## src/rtl/vid_pkg.sv

```systemverilog
// Shared definitions for the video field arbiter: packet types, FSM states
// and the location of the interlace nibble inside the fourth control beat.
package vid_pkg;

    localparam logic [3:0] PKT_CTRL  = 4'hF;
    localparam logic [3:0] PKT_VIDEO = 4'h0;

    // Interlace nibble lives in data[19:16] of control beat index 3.
    localparam int INTERLACE_BIT = 19;
    localparam int FIELD_ID_BIT  = 18;

    // Beat index (0 = header) that carries the interlace nibble.
    localparam logic [2:0] PARITY_BEAT = 3'd3;

    typedef enum logic [1:0] {
        ST_IDLE,
        ST_CTRL,
        ST_GAP,
        ST_BODY
    } arb_state_e;

    // True when the SOP nibble marks a control packet.
    function automatic logic is_ctrl_type(input logic [3:0] pkt_type);
        return pkt_type == PKT_CTRL;
    endfunction

endpackage

```

## src/rtl/vid_field_arbiter_if.sv

```systemverilog
// Avalon-ST video stream bundle (data, SOP/EOP, valid/ready).
// master drives the beat, slave drives ready.
interface vid_field_arbiter_if #(
    parameter int DATA_W = 24
) ();

    logic [DATA_W-1:0] data;
    logic              valid;
    logic              ready;
    logic              startofpacket;
    logic              endofpacket;

    modport master (
        output data, valid, startofpacket, endofpacket,
        input  ready
    );

    modport slave (
        input  data, valid, startofpacket, endofpacket,
        output ready
    );

endinterface

```

## src/rtl/avst_skid_buffer.sv

```systemverilog
// Two-entry Avalon-ST skid buffer carrying data plus SOP/EOP.
// The output is taken straight from storage, and in_ready depends only on
// the fill level, so neither side sees a combinational path from the other.
module avst_skid_buffer #(
    parameter int DATA_W = 24
) (
    input  logic              clock,
    input  logic              reset,
    input  logic [DATA_W-1:0] in_data,
    input  logic              in_sop,
    input  logic              in_eop,
    input  logic              in_valid,
    output logic              in_ready,
    output logic [DATA_W-1:0] out_data,
    output logic              out_sop,
    output logic              out_eop,
    output logic              out_valid,
    input  logic              out_ready
);

    localparam int W = DATA_W + 2;

    logic [W-1:0] mem_q [2];
    logic [W-1:0] mem_d [2];
    logic         rd_ptr_q, rd_ptr_d;
    logic         wr_ptr_q, wr_ptr_d;
    logic [1:0]   count_q, count_d;
    logic         push, pop;

    assign in_ready  = (count_q != 2'd2);
    assign out_valid = (count_q != 2'd0);
    assign {out_sop, out_eop, out_data} = mem_q[rd_ptr_q];

    assign push = in_valid & in_ready;
    assign pop  = out_valid & out_ready;

    // Next storage contents, pointers and fill level from push/pop.
    always_comb begin
        mem_d    = mem_q;
        wr_ptr_d = wr_ptr_q;
        rd_ptr_d = rd_ptr_q;
        count_d  = count_q;
        if (push) begin
            mem_d[wr_ptr_q] = {in_sop, in_eop, in_data};
            wr_ptr_d        = ~wr_ptr_q;
        end
        if (pop) begin
            rd_ptr_d = ~rd_ptr_q;
        end
        case ({push, pop})
            2'b10:   count_d = count_q + 2'd1;
            2'b01:   count_d = count_q - 2'd1;
            default: count_d = count_q;
        endcase
    end

    // Storage and pointer registers; reset empties the buffer and zeroes data.
    always_ff @(posedge clock) begin
        if (reset) begin
            mem_q[0] <= '0;
            mem_q[1] <= '0;
            wr_ptr_q <= 1'b0;
            rd_ptr_q <= 1'b0;
            count_q  <= 2'd0;
        end else begin
            mem_q    <= mem_d;
            wr_ptr_q <= wr_ptr_d;
            rd_ptr_q <= rd_ptr_d;
            count_q  <= count_d;
        end
    end

endmodule

```

## src/rtl/vid_field_arbiter.sv

```systemverilog
// Packet-atomic round-robin arbiter for two Avalon-ST video sources.
// A grant spans a control packet plus the following non-control packet, so
// frame parameters never get separated from their pixels. Also tracks field
// parity per source and counts completed frame units.
module vid_field_arbiter
    import vid_pkg::*;
#(
    parameter int DATA_W = 24,
    parameter int CNT_W  = 16
) (
    input  logic                 clock,
    input  logic                 reset,
    vid_field_arbiter_if.slave   asi_in0,
    vid_field_arbiter_if.slave   asi_in1,
    vid_field_arbiter_if.master  aso_out0,
    output logic                 grant,
    output logic [CNT_W-1:0]     unit_count,
    output logic                 parity_err
);

    arb_state_e        state_q, state_d;
    logic              grant_q, grant_d;
    logic              last_q, last_d;
    logic [CNT_W-1:0]  unit_count_q, unit_count_d;
    logic [2:0]        beat_idx_q, beat_idx_d;
    logic [1:0]        field_id_q, field_id_d;
    logic [1:0]        field_vld_q, field_vld_d;
    logic              parity_err_q, parity_err_d;

    logic [1:0]        in_valid, in_sop, in_eop, in_ready, req;
    logic [DATA_W-1:0] in_data [2];
    logic              pick, sel;
    logic              pkt_start, beat_acc, unit_done;
    logic [DATA_W-1:0] sel_data;

    logic [DATA_W-1:0] buf_in_data;
    logic              buf_in_sop, buf_in_eop, buf_in_valid, buf_in_ready;

    assign in_valid   = {asi_in1.valid, asi_in0.valid};
    assign in_sop     = {asi_in1.startofpacket, asi_in0.startofpacket};
    assign in_eop     = {asi_in1.endofpacket, asi_in0.endofpacket};
    assign in_data[0] = asi_in0.data;
    assign in_data[1] = asi_in1.data;
    assign asi_in0.ready = in_ready[0];
    assign asi_in1.ready = in_ready[1];

    assign grant      = grant_q;
    assign unit_count = unit_count_q;
    assign parity_err = parity_err_q;

    // Requester choice in IDLE: the input not granted last wins a tie.
    always_comb begin
        req  = in_valid & in_sop;
        pick = (req == 2'b11) ? ~last_q : req[1];
        sel  = (state_q == ST_IDLE) ? pick : grant_q;
        sel_data = in_data[sel];
    end

    // FSM next state, input readies, buffer push, parity and unit counting.
    always_comb begin
        state_d      = state_q;
        grant_d      = grant_q;
        last_d       = last_q;
        unit_count_d = unit_count_q;
        beat_idx_d   = beat_idx_q;
        field_id_d   = field_id_q;
        field_vld_d  = field_vld_q;
        parity_err_d = 1'b0;
        in_ready     = 2'b00;
        buf_in_valid = 1'b0;
        buf_in_data  = sel_data;
        buf_in_sop   = in_sop[sel];
        buf_in_eop   = in_eop[sel];
        pkt_start    = 1'b0;
        beat_acc     = 1'b0;
        unit_done    = 1'b0;

        case (state_q)
            ST_IDLE: begin
                for (int i = 0; i < 2; i++) begin
                    if (in_valid[i] && !in_sop[i]) begin
                        in_ready[i] = 1'b1;
                    end
                end
                if (req != 2'b00) begin
                    in_ready[pick] = buf_in_ready;
                    buf_in_valid   = 1'b1;
                    pkt_start      = buf_in_ready;
                end
            end
            ST_CTRL, ST_BODY: begin
                in_ready[grant_q] = buf_in_ready;
                buf_in_valid      = in_valid[grant_q];
                beat_acc          = in_valid[grant_q] & buf_in_ready;
            end
            ST_GAP: begin
                in_ready[grant_q] = buf_in_ready;
                buf_in_valid      = in_valid[grant_q] & in_sop[grant_q];
                pkt_start         = buf_in_valid & buf_in_ready;
            end
            default: begin
                state_d = ST_IDLE;
            end
        endcase

        if (pkt_start) begin
            grant_d = sel;
            if (is_ctrl_type(sel_data[3:0])) begin
                beat_idx_d = 3'd1;
                state_d    = in_eop[sel] ? ST_GAP : ST_CTRL;
            end else begin
                state_d   = in_eop[sel] ? ST_IDLE : ST_BODY;
                unit_done = in_eop[sel];
            end
        end

        if (beat_acc) begin
            if (state_q == ST_CTRL) begin
                if (beat_idx_q == PARITY_BEAT) begin
                    if (sel_data[INTERLACE_BIT] && field_vld_q[grant_q] &&
                        (sel_data[FIELD_ID_BIT] == field_id_q[grant_q])) begin
                        parity_err_d = 1'b1;
                    end
                    field_id_d[grant_q]  = sel_data[FIELD_ID_BIT];
                    field_vld_d[grant_q] = 1'b1;
                end
                if (beat_idx_q < 3'd4) begin
                    beat_idx_d = beat_idx_q + 3'd1;
                end
                if (in_eop[grant_q]) begin
                    state_d = ST_GAP;
                end
            end else if (in_eop[grant_q]) begin
                state_d   = ST_IDLE;
                unit_done = 1'b1;
            end
        end

        if (unit_done) begin
            unit_count_d = unit_count_q + 1'b1;
            last_d       = sel;
        end

        if (reset) begin
            in_ready = 2'b00;
        end
    end

    // Arbiter state registers; reset favours input 0 on the first decision.
    always_ff @(posedge clock) begin
        if (reset) begin
            state_q      <= ST_IDLE;
            grant_q      <= 1'b0;
            last_q       <= 1'b1;
            unit_count_q <= '0;
            beat_idx_q   <= 3'd0;
            field_id_q   <= 2'b00;
            field_vld_q  <= 2'b00;
            parity_err_q <= 1'b0;
        end else begin
            state_q      <= state_d;
            grant_q      <= grant_d;
            last_q       <= last_d;
            unit_count_q <= unit_count_d;
            beat_idx_q   <= beat_idx_d;
            field_id_q   <= field_id_d;
            field_vld_q  <= field_vld_d;
            parity_err_q <= parity_err_d;
        end
    end

    avst_skid_buffer #(
        .DATA_W (DATA_W)
    ) u_skid (
        .clock     (clock),
        .reset     (reset),
        .in_data   (buf_in_data),
        .in_sop    (buf_in_sop),
        .in_eop    (buf_in_eop),
        .in_valid  (buf_in_valid),
        .in_ready  (buf_in_ready),
        .out_data  (aso_out0.data),
        .out_sop   (aso_out0.startofpacket),
        .out_eop   (aso_out0.endofpacket),
        .out_valid (aso_out0.valid),
        .out_ready (aso_out0.ready)
    );

endmodule

```

## src/flat_wrapper.sv

```systemverilog
// flat-port wrapper written by rule: the top's interface ports become plain ports
module vid_field_arbiter_flat import vid_pkg::*;
#(
    parameter int DATA_W = 24,
    parameter int CNT_W  = 16
)
  (clock, reset, grant, unit_count, parity_err, asi_in0_data, asi_in0_valid, asi_in0_startofpacket, asi_in0_endofpacket, asi_in0_ready, asi_in1_data, asi_in1_valid, asi_in1_startofpacket, asi_in1_endofpacket, asi_in1_ready, aso_out0_data, aso_out0_valid, aso_out0_startofpacket, aso_out0_endofpacket, aso_out0_ready);
  vid_field_arbiter_if #(.DATA_W(DATA_W)) asi_in0_i ();
  vid_field_arbiter_if #(.DATA_W(DATA_W)) asi_in1_i ();
  vid_field_arbiter_if #(.DATA_W(DATA_W)) aso_out0_i ();
  input  logic clock;
  input  logic reset;
  output logic grant;
  output logic [CNT_W-1:0] unit_count;
  output logic parity_err;
  input wire logic [$bits(asi_in0_i.data)-1:0] asi_in0_data;
  input wire logic [$bits(asi_in0_i.valid)-1:0] asi_in0_valid;
  input wire logic [$bits(asi_in0_i.startofpacket)-1:0] asi_in0_startofpacket;
  input wire logic [$bits(asi_in0_i.endofpacket)-1:0] asi_in0_endofpacket;
  output wire logic [$bits(asi_in0_i.ready)-1:0] asi_in0_ready;
  input wire logic [$bits(asi_in1_i.data)-1:0] asi_in1_data;
  input wire logic [$bits(asi_in1_i.valid)-1:0] asi_in1_valid;
  input wire logic [$bits(asi_in1_i.startofpacket)-1:0] asi_in1_startofpacket;
  input wire logic [$bits(asi_in1_i.endofpacket)-1:0] asi_in1_endofpacket;
  output wire logic [$bits(asi_in1_i.ready)-1:0] asi_in1_ready;
  output wire logic [$bits(aso_out0_i.data)-1:0] aso_out0_data;
  output wire logic [$bits(aso_out0_i.valid)-1:0] aso_out0_valid;
  output wire logic [$bits(aso_out0_i.startofpacket)-1:0] aso_out0_startofpacket;
  output wire logic [$bits(aso_out0_i.endofpacket)-1:0] aso_out0_endofpacket;
  input wire logic [$bits(aso_out0_i.ready)-1:0] aso_out0_ready;
  assign asi_in0_i.data = asi_in0_data;
  assign asi_in0_i.valid = asi_in0_valid;
  assign asi_in0_i.startofpacket = asi_in0_startofpacket;
  assign asi_in0_i.endofpacket = asi_in0_endofpacket;
  assign asi_in0_ready = asi_in0_i.ready;
  assign asi_in1_i.data = asi_in1_data;
  assign asi_in1_i.valid = asi_in1_valid;
  assign asi_in1_i.startofpacket = asi_in1_startofpacket;
  assign asi_in1_i.endofpacket = asi_in1_endofpacket;
  assign asi_in1_ready = asi_in1_i.ready;
  assign aso_out0_data = aso_out0_i.data;
  assign aso_out0_valid = aso_out0_i.valid;
  assign aso_out0_startofpacket = aso_out0_i.startofpacket;
  assign aso_out0_endofpacket = aso_out0_i.endofpacket;
  assign aso_out0_i.ready = aso_out0_ready;
  vid_field_arbiter #(.DATA_W(DATA_W), .CNT_W(CNT_W)) u_core (.clock(clock), .reset(reset), .asi_in0(asi_in0_i), .asi_in1(asi_in1_i), .aso_out0(aso_out0_i), .grant(grant), .unit_count(unit_count), .parity_err(parity_err));
endmodule
```

## config.mk

```make
export PLATFORM = asap7
export DESIGN_NAME = vid_field_arbiter_flat
export DESIGN_NICKNAME = d
export VERILOG_FILES = /design/src/rtl/vid_pkg.sv /design/src/rtl/vid_field_arbiter_if.sv /design/src/rtl/avst_skid_buffer.sv /design/src/rtl/vid_field_arbiter.sv /design/src/flat_wrapper.sv
export SDC_FILE = /design/constraint.sdc
export NUM_CORES = 1
export LEC_CHECK = 0
export BUFFER_PORTS_ARGS = -buffer_cell BUFx2_ASAP7_75t_R
export CAP_MARGIN = 20
export CORE_ASPECT_RATIO = 0.75
export CORE_MARGIN = 1.5
export CORE_UTILIZATION = 35
export CORNER = WC
export DETAILED_ROUTE_END_ITERATION = 10
export HOLD_SLACK_MARGIN = 5.0
export PLACE_DENSITY = 0.56
export SLEW_MARGIN = 20
export SYNTH_ARGS = -nofsm -noshare
export SYNTH_HDL_FRONTEND = slang
export SYNTH_SLANG_ARGS = --single-unit
```

## constraint.sdc

```tcl
# times in ps, capacitances in fF
create_clock -name clock -period 680 [get_ports clock]
set_input_delay 102 -clock clock [delete_from_list [all_inputs] [get_ports clock]]
set_output_delay 102 -clock clock [all_outputs]
set_load 10 [all_outputs]
```

## asap7_excerpts/config.mk

```make
# From asap7/config.mk (excerpt)
# A value set with ?= is a default, which the design's own settings replace.
export DONT_USE_CELLS          = *x1p*_ASAP7* *xp*_ASAP7*
export DONT_USE_CELLS          += SDF* ICG*
export IO_PLACER_H             ?= M4
export IO_PLACER_V             ?= M5
export PLACE_DENSITY ?= 0.60
export MIN_ROUTING_LAYER       ?= M2
export MIN_CLK_ROUTING_LAYER   ?= M4
export MAX_ROUTING_LAYER       ?= M7
```

## asap7_excerpts/tech.lef

```lef
# From asap7/lef/asap7_tech_1x_201209.lef (excerpt)
LAYER M2
  TYPE ROUTING ;
  DIRECTION HORIZONTAL ;
  WIDTH 0.018 ;
  PITCH 0.045 0.036 ;
END M2
LAYER M3
  TYPE ROUTING ;
  DIRECTION VERTICAL ;
  PITCH 0.036 ;
  WIDTH 0.018 ;
END M3
LAYER M4
  TYPE ROUTING ;
  DIRECTION HORIZONTAL ;
  PITCH 0.048 ;
  WIDTH 0.024 ;
END M4
LAYER M5
  TYPE ROUTING ;
  DIRECTION VERTICAL ;
  PITCH 0.048 ;
  WIDTH 0.024 ;
END M5
LAYER M6
  TYPE ROUTING ;
  DIRECTION HORIZONTAL ;
  PITCH 0.064 ;
  WIDTH 0.032 ;
END M6
LAYER M7
  TYPE ROUTING ;
  DIRECTION VERTICAL ;
  PITCH 0.064 ;
  WIDTH 0.032 ;
  TYPE ROUTING ;
  DIRECTION VERTICAL ;
END M7
# From asap7/lef/asap7sc7p5t_28_R_1x_220121a.lef (excerpt)
SITE asap7sc7p5t
  CLASS CORE ;
  SIZE 0.054 BY 0.270 ;
END asap7sc7p5t
```

## asap7_excerpts/setRC.tcl

```tcl
# From asap7/setRC.tcl (excerpt)
# kohm/um and fF/um, for estimates until the routed wires are extracted.
set_layer_rc -layer M2 -resistance 4.62311E-02 -capacitance 1.84542E-01
set_layer_rc -layer M3 -resistance 3.63251E-02 -capacitance 1.53955E-01
set_layer_rc -layer M4 -resistance 2.03083E-02 -capacitance 1.89434E-01
set_layer_rc -layer M5 -resistance 1.93005E-02 -capacitance 1.71593E-01
set_layer_rc -layer M6 -resistance 1.18619E-02 -capacitance 1.76146E-01
set_layer_rc -layer M7 -resistance 1.25311E-02 -capacitance 1.47030E-01
set_wire_rc -signal -resistance 3.23151E-02 -capacitance 1.73323E-01
set_wire_rc -clock -resistance 5.13971E-02 -capacitance 1.44549E-01
```

## asap7_excerpts/cells.lib

```liberty
/* Excerpt of the cell library that the flow read, with its values unchanged. It holds, for a
   selection of cell families, the type with the most total area after synthesis (run 1). Some cells
   of the worst setup path after layout (run 1) are included. Delay tables are given for some arcs
   of that path, cut to the rows and columns near its slews and loads. Where several tables fit an
   arc's edges, the slowest sets its delay; tables that set no delay on this path are left out.
   Units and nominal conditions, the same in each file, are given once. Everything else is left out.
   */
/* asap7/lib/NLDM/asap7sc7p5t_AO_RVT_SS_nldm_211120.lib.gz */
library (asap7sc7p5t_AO_RVT_SS_nldm_211120) {
  delay_model : table_lookup;
  capacitive_load_unit (1,ff);
  leakage_power_unit : "1pW";
  time_unit : "1ps";
  voltage_unit : "1V";
  nom_temperature : 100;
  nom_voltage : 0.63;
  operating_conditions (PVT_0P63V_100C) {
    process : 1;
    temperature : 100;
    voltage : 0.63;
  }
  lu_table_template (delay_template_7x7_x1) {
    variable_1 : input_net_transition;
    variable_2 : total_output_net_capacitance;
  }
  cell (AO21x2_ASAP7_75t_R) {
    area : 0.10206;
    pin (Y) {
      direction : output;
      function : "(A1 * A2) + (B)";
      timing () {
        related_pin : "B";
        timing_sense : positive_unate;
        timing_type : combinational;
        when : "(!A1 * A2)";
        cell_rise (delay_template_7x7_x1) {
          index_1 ("80, 160");
          index_2 ("5.76, 11.52");
          values ( \
            "58.7324, 77.4608", \
            "72.2913, 90.956" \
          );
        }
      }
    }
    pin (A1) {
      direction : input;
      capacitance : 0.514953;
      rise_capacitance : 0.514953;
      fall_capacitance : 0.508024;
    }
    pin (A2) {
      direction : input;
      capacitance : 0.529686;
      rise_capacitance : 0.529686;
      fall_capacitance : 0.529582;
    }
    pin (B) {
      direction : input;
      capacitance : 0.530288;
      rise_capacitance : 0.526534;
      fall_capacitance : 0.530288;
    }
  }
}
/* asap7/lib/NLDM/asap7sc7p5t_INVBUF_RVT_SS_nldm_220122.lib.gz */
library (asap7sc7p5t_INVBUF_RVT_SS_nldm_211120) {
  lu_table_template (delay_template_7x7_x1) {
    variable_1 : input_net_transition;
    variable_2 : total_output_net_capacitance;
  }
  cell (BUFx2_ASAP7_75t_R) {
    area : 0.0729;
    leakage_power () {
      value : 1885.9;
    }
    pin (Y) {
      direction : output;
      function : "A";
      timing () {
        related_pin : "A";
        timing_sense : positive_unate;
        timing_type : combinational;
        cell_rise (delay_template_7x7_x1) {
          index_1 ("20, 40, 80, 160");
          index_2 ("5.76, 11.52, 23.04");
          values ( \
            "44.8399, 63.53, 100.531", \
            "51.6744, 70.2806, 107.291", \
            "62.1418, 80.8792, 117.768", \
            "76.5867, 95.437, 132.318" \
          );
        }
      }
    }
    pin (A) {
      direction : input;
      capacitance : 0.5065;
      rise_capacitance : 0.5065;
      fall_capacitance : 0.506375;
    }
  }
}
/* asap7/lib/NLDM/asap7sc7p5t_OA_RVT_SS_nldm_211120.lib.gz */
library (asap7sc7p5t_OA_RVT_SS_nldm_211120) {
  cell (OA211x2_ASAP7_75t_R) {
    area : 0.11664;
    leakage_power () {
      value : 2244.72;
    }
    pin (Y) {
      direction : output;
      function : "(A1 * B * C) + (A2 * B * C)";
    }
    pin (A1) {
      direction : input;
      capacitance : 0.452518;
      rise_capacitance : 0.450054;
      fall_capacitance : 0.452518;
    }
    pin (A2) {
      direction : input;
      capacitance : 0.481403;
      rise_capacitance : 0.481403;
      fall_capacitance : 0.480953;
    }
    pin (B) {
      direction : input;
      capacitance : 0.364942;
      rise_capacitance : 0.364942;
      fall_capacitance : 0.359935;
    }
    pin (C) {
      direction : input;
      capacitance : 0.375156;
      rise_capacitance : 0.375156;
      fall_capacitance : 0.368269;
    }
  }
}
/* asap7/lib/NLDM/asap7sc7p5t_SEQ_RVT_SS_nldm_220123.lib */
library (asap7sc7p5t_SEQ_RVT_SS_nldm_220123) {
  lu_table_template (delay_template_7x7) {
    variable_1 : input_net_transition;
    variable_2 : total_output_net_capacitance;
  }
  cell (DFFHQNx1_ASAP7_75t_R) {
    area : 0.2916;
    leakage_power () {
      value : 3148.24;
    }
    pin (QN) {
      direction : output;
      function : "IQN";
      timing () {
        related_pin : "CLK";
        timing_sense : non_unate;
        timing_type : rising_edge;
        cell_rise (delay_template_7x7) {
          index_1 ("20, 40");
          index_2 ("5.76, 11.52, 23.04");
          values ( \
            "115.641, 153.635, 227.579", \
            "122.435, 160.434, 234.392" \
          );
        }
      }
    }
    pin (CLK) {
      direction : input;
      capacitance : 0.446638;
      rise_capacitance : 0.446567;
      fall_capacitance : 0.446638;
    }
    pin (D) {
      direction : input;
      capacitance : 0.524726;
      rise_capacitance : 0.524726;
      fall_capacitance : 0.518657;
    }
    ff (IQN,IQNN) {
      clocked_on : "CLK";
      next_state : "!D";
    }
  }
}
/* asap7/lib/NLDM/asap7sc7p5t_SIMPLE_RVT_SS_nldm_211120.lib.gz */
library (asap7sc7p5t_SIMPLE_RVT_SS_nldm_211120) {
  lu_table_template (delay_template_7x7_x1) {
    variable_1 : input_net_transition;
    variable_2 : total_output_net_capacitance;
  }
  cell (AND3x1_ASAP7_75t_R) {
    area : 0.08748;
    pin (Y) {
      direction : output;
      function : "(A * B * C)";
      timing () {
        related_pin : "C";
        timing_sense : positive_unate;
        timing_type : combinational;
        cell_rise (delay_template_7x7_x1) {
          index_1 ("80, 160");
          index_2 ("0.72, 1.44, 2.88");
          values ( \
            "47.3412, 53.3992, 63.8947", \
            "56.6691, 63.0106, 73.7099" \
          );
        }
      }
    }
    pin (A) {
      direction : input;
      capacitance : 0.548668;
      rise_capacitance : 0.547046;
      fall_capacitance : 0.548668;
    }
    pin (B) {
      direction : input;
      capacitance : 0.511133;
      rise_capacitance : 0.511133;
      fall_capacitance : 0.501984;
    }
    pin (C) {
      direction : input;
      capacitance : 0.510343;
      rise_capacitance : 0.510343;
      fall_capacitance : 0.499426;
    }
  }
  cell (NAND2x1_ASAP7_75t_R) {
    area : 0.08748;
    leakage_power () {
      value : 1019.9;
    }
    pin (Y) {
      direction : output;
      function : "(!A) + (!B)";
    }
    pin (A) {
      direction : input;
      capacitance : 0.924899;
      rise_capacitance : 0.924899;
      fall_capacitance : 0.89242;
    }
    pin (B) {
      direction : input;
      capacitance : 0.924444;
      rise_capacitance : 0.924352;
      fall_capacitance : 0.924444;
    }
  }
}
```

Cells and area after synthesis (run 1), for the excerpt's cell types
cells by type
  cell type         number  area (um^2)
  DFFHQNx1          84      24.494
  NAND2x1           91      7.961
  OA211x2           60      6.998
  BUFx2             92      6.707
  AND3x1            38      3.324
  AO21x2            2       0.204
  other types (26)  231     20.368
  all cells         598     70.057

Cell delays on the worst setup path of the routed design (run 1)
Loads are pin plus wire capacitance. Wire resistance can move a delay away from a plain table lookup.

launch
  kind = register -> output
  launch clock arrival = 94.2 ps

arcs
  cell type  timing arc  edge in and out  input wire delay (ps)  slew at the input (ps)  load (fF)  cell delay (ps)
  DFFHQNx1   CLK to QN   rise to rise     0.0                    36.1                    9.64       145.3
  AO21x2     B to Y      rise to rise     3.1                    157.8                   10.10      85.4
  BUFx2      A to Y      rise to rise     1.5                    83.4                    14.61      88.1
  AND3x1     C to Y      rise to rise     7.9                    119.3                   0.59       50.8
  BUFx2      A to Y      rise to rise     0.0                    20.1                    10.37      58.9

at the end point
  arrival time = 536.7 ps
  data required time = 578.0 ps
  path slack = 41.3 ps

==> results.sh, run 1 <==
export IMPL_status="finished, final reports clean"
export IMPL_num_rows=44
export IMPL_htree_levels=3
export IMPL_final_common_cell="BUFx2"
export IMPL_io_buffers=103
export IMPL_whs_ps=47.8
export IMPL_holdBufCountCts=0
export IMPL_ys_seq_area_share_pct=35.0
export IMPL_setup_ws_ps=41.3
export IMPL_utilization_pct=38.8
export IMPL_worstSkewPairLatency_ps=96
export IMPL_seqPwrFrac_pct=35.8
export IMPL_ios=104
export IMPL_synth_distinct_cells=32
export IMPL_routedWlPerCell_um=2.12
export IMPL_cp_data_arrival_time_ps=537
export IMPL_grt_first_pass_wirelength_mm=2.33
export IMPL_path_max_fanout=20
export IMPL_nFillCells=998
export IMPL_period_needed_ps=639
export IMPL_ys_async_sr_fraction_pct=0
export IMPL_use_m2_pct=14.7
export IMPL_synth_nets=655
export IMPL_whs_path_depth=3
export IMPL_drv_slew=0
export IMPL_drtIter0Drc=105
export IMPL_die_x_um=19.3
export IMPL_synth_avg_cell_area_sq_um=0.117
export IMPL_worstMarginPinSlew_ps=221
export IMPL_gr_total_overflow=0
export IMPL_grt_pass1_vias=4602
export IMPL_post_dp_cell_area_sq_um=73.5
export IMPL_ir_worst_vdd_v=0.00296
export IMPL_min_path_type="primary input to flop"
export IMPL_finalSetupViolations=0
export IMPL_period_share_pct=93.9
export IMPL_nets=678
export IMPL_syn_cell_area_sq_um=70.1
export IMPL_p_switching_mw=0.187
export IMPL_finClkSkew_ps=7.30
export IMPL_rsz0062_at_grt="false"
export IMPL_clock_sinks=84
export IMPL_synthFlopType="DFFHQNx1"
export IMPL_critPathCaptureType="output pin"
export IMPL_numCtsBuffers=9
export IMPL_r2r_slack_ps=108
export IMPL_antenna_left=0
export IMPL_start_util_pct=36.2
export IMPL_syn_to_final_growth_pct=7.30
export IMPL_regToRegEndpoint="u_core.parity_err"
export IMPL_stdcell_area_sq_um=75.2
export IMPL_pre_cts_slack_ps=72.3
export IMPL_yosysWarnings=1
export IMPL_syn_inst=598
export IMPL_crit_type="flop to output pin"
export IMPL_grt_usage_pct=6.22
export IMPL_die_area_sq_um=295
export IMPL_clockPowerShare_pct=15.5
export IMPL_synth_seq_cells=84
export IMPL_clk_path_buf_depth=2
export IMPL_min_from="aso_out0_ready"
export IMPL_grtUsagem4_pct=2.78
export IMPL_n_antenna_cell=0
export IMPL_cap_violations=0
export IMPL_hold_violations=0
export IMPL_p_int_mw=0.250
export IMPL_wirelength_mm=1.52
export IMPL_postCtsResizedCells=0
export IMPL_cts_root_buf="BUFx4"
export IMPL_layout_drive_gt1_share_pct=41.9
export IMPL_fin_setup_tns_ps=0
export IMPL_drc=0
export IMPL_p_per_area_nw_per_um2=5820
export IMPL_cp_required_ps=578
export IMPL_cts_setup_buffers=0
export IMPL_cts_clk_slew_worst_paths_ps=40
export IMPL_vias_per_cell=7.10
export IMPL_leakage_nw=940
export IMPL_min_to="u_core.u_skid.count_q[1]"
export IMPL_clock_fmax_mhz=1570
export IMPL_grt_max_degree=68
export IMPL_final_cell_mix="BUFx2, NAND2x1, DFFHQNx1, OA211x2, INVx1"
export IMPL_dp_hpwl_mm=1.12
export IMPL_switching_share_pct=42.6
export IMPL_dr_pass1_iters=5
export IMPL_combPwrFrac_pct=48.7
export IMPL_maxSlewHeadroom_pct=30.8
export IMPL_start_kind="flop"
export IMPL_fp_coreArea_sq_um=194
export IMPL_r2r_start="u_core.state_q[0]"
export IMPL_busiest_layer="M2"
export IMPL_place_congestion=0.533
export IMPL_grt_use_m3_pct=11.1
export IMPL_reg2reg_depth=7
export IMPL_cts_tree="done"
export IMPL_dieHeight_um=15.3
export IMPL_vias=5070
-- cell type report --
cell class	instances	area, sq um	share of cell area, %
clock buffers	13	1.34	1.78
clock inverters	3	0.248	0.330
inverters	57	2.54	3.37
multi-input cells	357	35.5	47.2
flip-flops and latches	84	24.5	32.6
well taps	88	2.57	3.41
repair buffers	112	8.44	11.2
-- routing by layer --
metal	routed length [um]	vias up
M6	0	0
M4	142	73
M3	663	282
M1	-	2007
M5	64	0
M7	0	-
M2	645	2708
-- Yosys cell counts, types with 3 or more instances --
| cell | instances | area, sq um |
|---|---|---|
| OR4x1 | 6 | 0.612 |
| AND2x2 | 13 | 1.14 |
| NAND2x1 | 91 | 7.96 |
| OR2x2 | 11 | 0.962 |
| OR5x1 | 4 | 0.467 |
| AO21x1 | 36 | 3.15 |
| XNOR2x2 | 6 | 0.962 |
| OA21x2 | 31 | 3.16 |
| NOR2x1 | 7 | 0.612 |
| AND4x1 | 7 | 0.714 |
| AND3x1 | 38 | 3.32 |
| BUFx2 | 92 | 6.71 |
| OR3x1 | 12 | 1.05 |
| INVx1 | 56 | 2.45 |
| DFFHQNx1 | 84 | 24.5 |
| OA211x2 | 60 | 7.00 |
| BUFx6f | 3 | 0.437 |
| OAI21x1 | 15 | 1.75 |
| BUFx3 | 4 | 0.350 |
| AOI21x1 | 7 | 0.816 |
-- critical path, cell delays in order, from the launching register on --
cell	delay, ps
DFFHQNx1	145
AO21x2	85
BUFx2	88
AND3x1	51
BUFx2	59
-- flip-flops by register name, summed over array words and instances, names as in the netlist --
| register | flops |
|---|---|
| u_core.beat_idx_q | 3 |
| u_core.field_id_q | 2 |
| u_core.field_vld_q | 2 |
| u_core.grant | 1 |
| u_core.last_q | 1 |
| u_core.parity_err | 1 |
| u_core.state_q | 2 |
| u_core.u_skid.count_q | 2 |
| u_core.u_skid.mem_q | 52 |
| u_core.u_skid.rd_ptr_q | 1 |
| u_core.u_skid.wr_ptr_q | 1 |
| u_core.unit_count | 16 |
-- logic make-up after synthesis --
kind of cell,Yosys count,synth area share (%)
xor gates and xnor gates,7,1.60
AOI/OAI and AO/OA,156,24.0
and+or+nand+nor,194,25.0
buffers and inverters,157,14.5
DFF,84,35.0
-- through the flow --
stage,std cells,total power [mW]
after floorplan,598,0.352
after global placement,698,0.375
after detailed placement,698,0.376
after CTS,714,0.441
after global routing,714,0.453
final,714,0.438
-- power by group through the flow --
stage | logic [mW] | registers, mW | clock network (mW)
2_1_floorplan | 0.197 | 0.155 | 0
3_3_place_gp | 0.213 | 0.162 | 0
3_5_place_dp | 0.214 | 0.162 | 0
4_1_cts | 0.215 | 0.157 | 0.0692
5_1_grt | 0.222 | 0.158 | 0.0728
6_report | 0.213 | 0.157 | 0.0677
-- worst max-delay path by stage --
stage                            startpoint                     end  cells after the start
final                          u_core.grant           asi_in0_ready                      4
after global routing           u_core.grant           asi_in0_ready                      4
after global placement        asi_in1_valid       u_core.parity_err                      8
after CTS                 u_core.state_q[0]           asi_in1_ready                      6
after detailed placement      asi_in1_valid       u_core.parity_err                      8
after floorplan                u_core.grant  u_core.u_skid.mem_q[4]                     10
Note: power is estimated with default switching activity, not from simulation.
==> inputs of run 2 (changes only) <==
--- a/config.mk
+++ b/config.mk
@@ -12,8 +12,9 @@
 export CORE_UTILIZATION = 35
 export CORNER = WC
 export DETAILED_ROUTE_END_ITERATION = 10
+export GPL_TIMING_DRIVEN = 0
 export HOLD_SLACK_MARGIN = 5.0
-export PLACE_DENSITY = 0.56
+export PLACE_DENSITY = 0.58
 export SLEW_MARGIN = 20
 export SYNTH_ARGS = -nofsm -noshare
 export SYNTH_HDL_FRONTEND = slang
==> constraint.sdc (replaced) <==
# times in ps, capacitances in fF
create_clock -name clock -period 566 [get_ports clock]
set_input_delay 84.9 -clock clock [delete_from_list [all_inputs] [get_ports clock]]
set_output_delay 84.9 -clock clock [all_outputs]
set_load 10 [all_outputs]
==> results.sh, run 2 (synthesis results as in run 1) <==
export IMPL_status="finished, final reports clean"
export IMPL_cp_required_ps=481
export IMPL_start_util_pct=36.2
export IMPL_vias_per_cell=6.83
export IMPL_wl_m4_um=152
export IMPL_r2r_slack_ps=18
export IMPL_hold_violations=0
export IMPL_finalSetupViolations=0
export IMPL_r2r_start="u_core.state_q[1]"
export IMPL_vias=5515
export IMPL_dr_pass1_iters=4
export IMPL_final_common_cell="BUFx2"
export IMPL_rsz0062_at_grt="false"
export IMPL_post_dp_cell_area_sq_um=80.1
export IMPL_critPathCaptureType="output pin"
export IMPL_clock_fmax_mhz=1820
export IMPL_layout_drive_gt1_share_pct=49.0
export IMPL_stdcell_area_sq_um=82.8
export IMPL_whs_ps=30.1
export IMPL_cts_clk_slew_worst_paths_ps=42
export IMPL_drc=0
export IMPL_syn_to_final_growth_pct=18.2
export IMPL_final_cell_mix="BUFx2, NAND2x1, DFFHQNx1, OA211x2, INVx1"
export IMPL_period_share_pct=96.9
export IMPL_p_per_area_nw_per_um2=6990
export IMPL_gr_total_overflow=0
export IMPL_grt_max_degree=20
export IMPL_grt_pass1_vias=5197
export IMPL_cts_tree="done"
export IMPL_wirelength_mm=1.73
export IMPL_nets=772
export IMPL_clock_sinks=84
export IMPL_path_max_fanout=5
export IMPL_fin_setup_tns_ps=0
export IMPL_drv_slew=0
export IMPL_clk_path_buf_depth=2
export IMPL_io_buffers=103
export IMPL_routed_top_layer="M5"
export IMPL_fp_coreArea_sq_um=194
export IMPL_min_path_type="primary input to flop"
export IMPL_worstSkewPairLatency_ps=98
export IMPL_grt_usage_pct=7.13
export IMPL_ir_worst_vdd_v=0.00344
export IMPL_routedWlPerCell_um=2.14
export IMPL_cp_data_arrival_time_ps=464
export IMPL_htree_levels=3
export IMPL_cap_violations=0
export IMPL_finClkSkew_ps=7.03
export IMPL_worstMarginPinSlew_ps=99.1
export IMPL_whs_path_depth=3
export IMPL_drtIter0Drc=113
export IMPL_die_area_sq_um=295
export IMPL_dp_hpwl_mm=1.35
export IMPL_regToRegEndpoint="u_core.u_skid.mem_q[13]"
export IMPL_start_kind="flop"
export IMPL_reg2reg_depth=11
export IMPL_n_antenna_cell=0
export IMPL_min_to="u_core.u_skid.count_q[1]"
export IMPL_maxSlewHeadroom_pct=69.0
export IMPL_largest_register_ff_count=52
export IMPL_grt_first_pass_wirelength_mm=2.63
export IMPL_period_needed_ps=549
export IMPL_die_x_um=19.3
export IMPL_cts_root_buf="BUFx4"
export IMPL_min_from="aso_out0_ready"
export IMPL_wl_m2_um=748
export IMPL_top_register="u_core.u_skid.mem_q"
export IMPL_finalPower_mw=0.579
export IMPL_holdBufCountCts=0
export IMPL_antenna_left=0
export IMPL_place_congestion=0.545
export IMPL_dieHeight_um=15.3
export IMPL_ios=104
export IMPL_crit_type="flop to output pin"
export IMPL_numCtsBuffers=9
export IMPL_route_m3_wl_um=756
export IMPL_num_rows=44
export IMPL_leakage_nw=1110
## run 2: cell count changes in the layout (fill, tap and decap cells not counted), sizes merged
cell,change
BUF,+94
## run 2: critical path: stages (launching register included)
cell,delay (ps)
DFFHQNx1,92
BUFx2,41
BUFx2,38
AND2x2,38
OAI21x1,12
AO32x1,40
AND3x1,41
BUFx2,61
## run 2: through the flow
| stage | cells | utilization (%) | worst slack, ps |
|---|---|---|---|
| 6_report | 808 | 42.8 | 17.4 |
| 5_1_grt | 808 | 42.8 | 1.80 |
| 4_1_cts | 808 | 42.7 | 1.40 |
| 3_5_place_dp | 789 | 41.4 | -30.2 |
| 3_3_place_gp | 789 | 41.4 | -29.1 |
| 2_1_floorplan | 598 | - | 50.4 |
## run 2: power breakdown
part / total, mW / internal, mW / switching, mW
Sequential: 0.181 / 0.168 / 0.0129
Clock: 0.109 / 0.0593 / 0.0501
Combinational: 0.289 / 0.115 / 0.173
Total: 0.579 / 0.342 / 0.236
## run 2: area by class of cell
class                      instances  area [sq um]
buffer                            98          7.55
clock buffer                      13          2.07
clock inverter                     3         0.248
fill                             986           111
inverter                          57          2.52
multi-input combinational        357          35.5
sequential                        84          24.5
tap                               88          2.57
timing repair buffer             108          7.87
## run 2: repair_timing
item	4_1_cts	5_1_grt
pin swaps	1	1
resized for setup	4	3
setup buffers	5	0
endpoints found under the setup margin	2	50
## run 2: worst max-delay path by stage
stage,from,to,cells after the start
global route,u_core.state_q[1],u_core.u_skid.mem_q[13],11
finish,u_core.state_q[1],asi_in0_ready,7
floorplan,u_core.grant,u_core.u_skid.mem_q[4],10
detailed placement,asi_in1_valid,asi_in1_ready,8
global placement,asi_in1_valid,asi_in1_ready,8
CTS,u_core.state_q[1],u_core.u_skid.mem_q[24],11
## run 2: routing by layer
metal | global-route usage, % | up-vias
M3 | 13.0 | 298
M5 | 2.03 | 0
M2 | 17.0 | 2952
M7 | 0 | -
M1 | - | 2195
M4 | 2.81 | 70
M6 | 0 | 0
==> inputs of run 3 (changes only) <==
--- a/config.mk
+++ b/config.mk
@@ -9,12 +9,12 @@
 export CAP_MARGIN = 20
 export CORE_ASPECT_RATIO = 0.75
 export CORE_MARGIN = 1.5
-export CORE_UTILIZATION = 35
+export CORE_UTILIZATION = 50
 export CORNER = WC
 export DETAILED_ROUTE_END_ITERATION = 10
 export GPL_TIMING_DRIVEN = 0
 export HOLD_SLACK_MARGIN = 5.0
-export PLACE_DENSITY = 0.58
+export PLACE_DENSITY = 0.77
 export SLEW_MARGIN = 20
 export SYNTH_ARGS = -nofsm -noshare
 export SYNTH_HDL_FRONTEND = slang
==> results.sh, run 3 (synthesis results as in run 1) <==
export IMPL_p_per_area_nw_per_um2=6990
export IMPL_ir_worst_vdd_v=0.00236
export IMPL_cp_data_arrival_time_ps=637
export IMPL_num_rows=37
export IMPL_drc=0
export IMPL_nets=770
export IMPL_period_share_pct=96.0
export IMPL_worstMarginPinSlew_ps=112
export IMPL_grt_pass1_vias=5109
export IMPL_wirelength_mm=1.58
export IMPL_antenna_left=0
export IMPL_fp_coreArea_sq_um=136
export IMPL_die_x_um=16.7
export IMPL_critPathCaptureType="flop"
export IMPL_final_common_cell="BUFx2"
export IMPL_clk_path_buf_depth=2
export IMPL_grt_usage_pct=8.69
export IMPL_grt_first_pass_wirelength_mm=2.52
export IMPL_vias=5543
export IMPL_numCtsBuffers=9
export IMPL_place_congestion=0.568
export IMPL_htree_levels=3
export IMPL_dr_pass1_iters=4
export IMPL_syn_to_final_growth_pct=17.3
export IMPL_start_kind="flop"
export IMPL_vias_per_cell=7.00
export IMPL_cts_clk_slew_worst_paths_ps=40
export IMPL_placed_cells=775
export IMPL_layoutNonFillerInstCount=792
export IMPL_gr_total_overflow=0
export IMPL_clock_sinks=84
export IMPL_top_register="u_core.u_skid.mem_q"
export IMPL_cts_root_buf="BUFx4"
export IMPL_io_buffers=103
export IMPL_die_area_sq_um=221
export IMPL_routedWlPerCell_um=1.99
export IMPL_drtIter0Drc=85
export IMPL_drv_slew=0
export IMPL_finClkSkew_ps=6.30
export IMPL_n_antenna_cell=0
export IMPL_finalPower_mw=0.574
export IMPL_worstSkewPairLatency_ps=94
export IMPL_final_cell_mix="BUFx2, NAND2x1, DFFHQNx1, OA211x2, INVx1"
export IMPL_largest_register_ff_count=52
export IMPL_cap_violations=0
export IMPL_status="finished, final reports clean"
export IMPL_rsz0062_at_grt="false"
export IMPL_whs_ps=31.1
export IMPL_cp_required_ps=659
export IMPL_layout_drive_gt1_share_pct=48.7
export IMPL_hold_violations=0
export IMPL_ios=104
export IMPL_holdBufCountCts=0
export IMPL_cts_tree="done"
export IMPL_path_max_fanout=10
export IMPL_crit_type="flop to flop"
export IMPL_leakage_nw=1100
export IMPL_maxSlewHeadroom_pct=65.1
export IMPL_clock_fmax_mhz=1840
export IMPL_utilization_pct=60.5
export IMPL_min_path_type="primary input to flop"
export IMPL_start_util_pct=51.5
export IMPL_grt_max_degree=20
export IMPL_dieHeight_um=13.3
export IMPL_finalSetupViolations=0
export IMPL_period_needed_ps=544
export IMPL_dp_hpwl_mm=1.23
-- run 3: cell count changes in the layout (fill, tap and decap cells not counted) --
cell    change
BUFx2       -2
BUFx4f      +2
BUFx10      -1
BUFx3       -1
OR3x1       +1
OR3x2       -1
-- run 3: layout make-up --
| cell class | instances | area [sq um] |
|---|---|---|
| Buffer | 98 | 7.52 |
| Clock buffer | 13 | 2.03 |
| Clock inverter | 3 | 0.248 |
| Fill cell | 725 | 53.7 |
| Inverter | 57 | 2.52 |
| Multi-Input combinational cell | 357 | 35.5 |
| Sequential cell | 84 | 24.5 |
| Tap cell | 74 | 2.16 |
| Timing Repair Buffer | 106 | 7.74 |
-- run 3: final timing paths --
kind | start | end | slack, ps | cells after the start
setup / recovery | u_core.state_q[1] | u_core.u_skid.mem_q[4] | 22 | 10
setup reg to reg | u_core.state_q[1] | u_core.u_skid.mem_q[4] | 22 | 10
hold / removal | aso_out0_ready | u_core.u_skid.count_q[1] | 31 | 3
hold reg to reg | u_core.field_vld_q[0] | u_core.field_vld_q[0] | 83 | 1
-- run 3: power breakdown --
part           switching, mW  total, mW  internal [mW]  leakage, nW
sequential            0.0131      0.181          0.168          223
clock                 0.0489      0.106         0.0572         42.3
combinational          0.172      0.287          0.114          839
total                  0.234      0.574          0.339         1100
-- run 3: what timing repair did --
action | CTS | global route
setup buffers | 3 | 0
gates cloned | 0 | 0
pin swaps | 1 | 0
resized for setup | 2 | 2
setup endpoints to repair | 2 | 5
-- run 3: per-layer routing --
layer | part of all wire, % | wire length (um) | track usage, % | vias to the layer above
M1 | - | - | - | 2191
M2 | 39 | 622 | 20.3 | 2917
M3 | 46 | 719 | 16.2 | 360
M4 | 11 | 168 | 3.42 | 75
M5 | 4.4 | 69 | 2.60 | 0
M6 | 0 | 0 | 0 | 0
M7 | 0 | 0 | 0 | -
-- run 3: critical path, cell delays in order (launching register included) --
cell	delay (ps)
DFFHQNx1	98
BUFx3	41
OA211x2	50
AOI21x1	29
OR3x1	57
AO21x1	39
BUFx2	44
BUFx2	72
NAND2x1	22
OA211x2	57
BUFx2	30
-- run 3: per-stage QoR --
stage                     TNS, ps  cell area, sq um  setup slack [ps]
after floorplan                 0              70.1              50.4
after global placement      -16.0              79.7             -16.0
after detailed placement    -15.2              79.7             -15.2
after CTS                       0              82.2              19.1
after global routing            0              82.2             0.811
final                           0              82.2              22.4
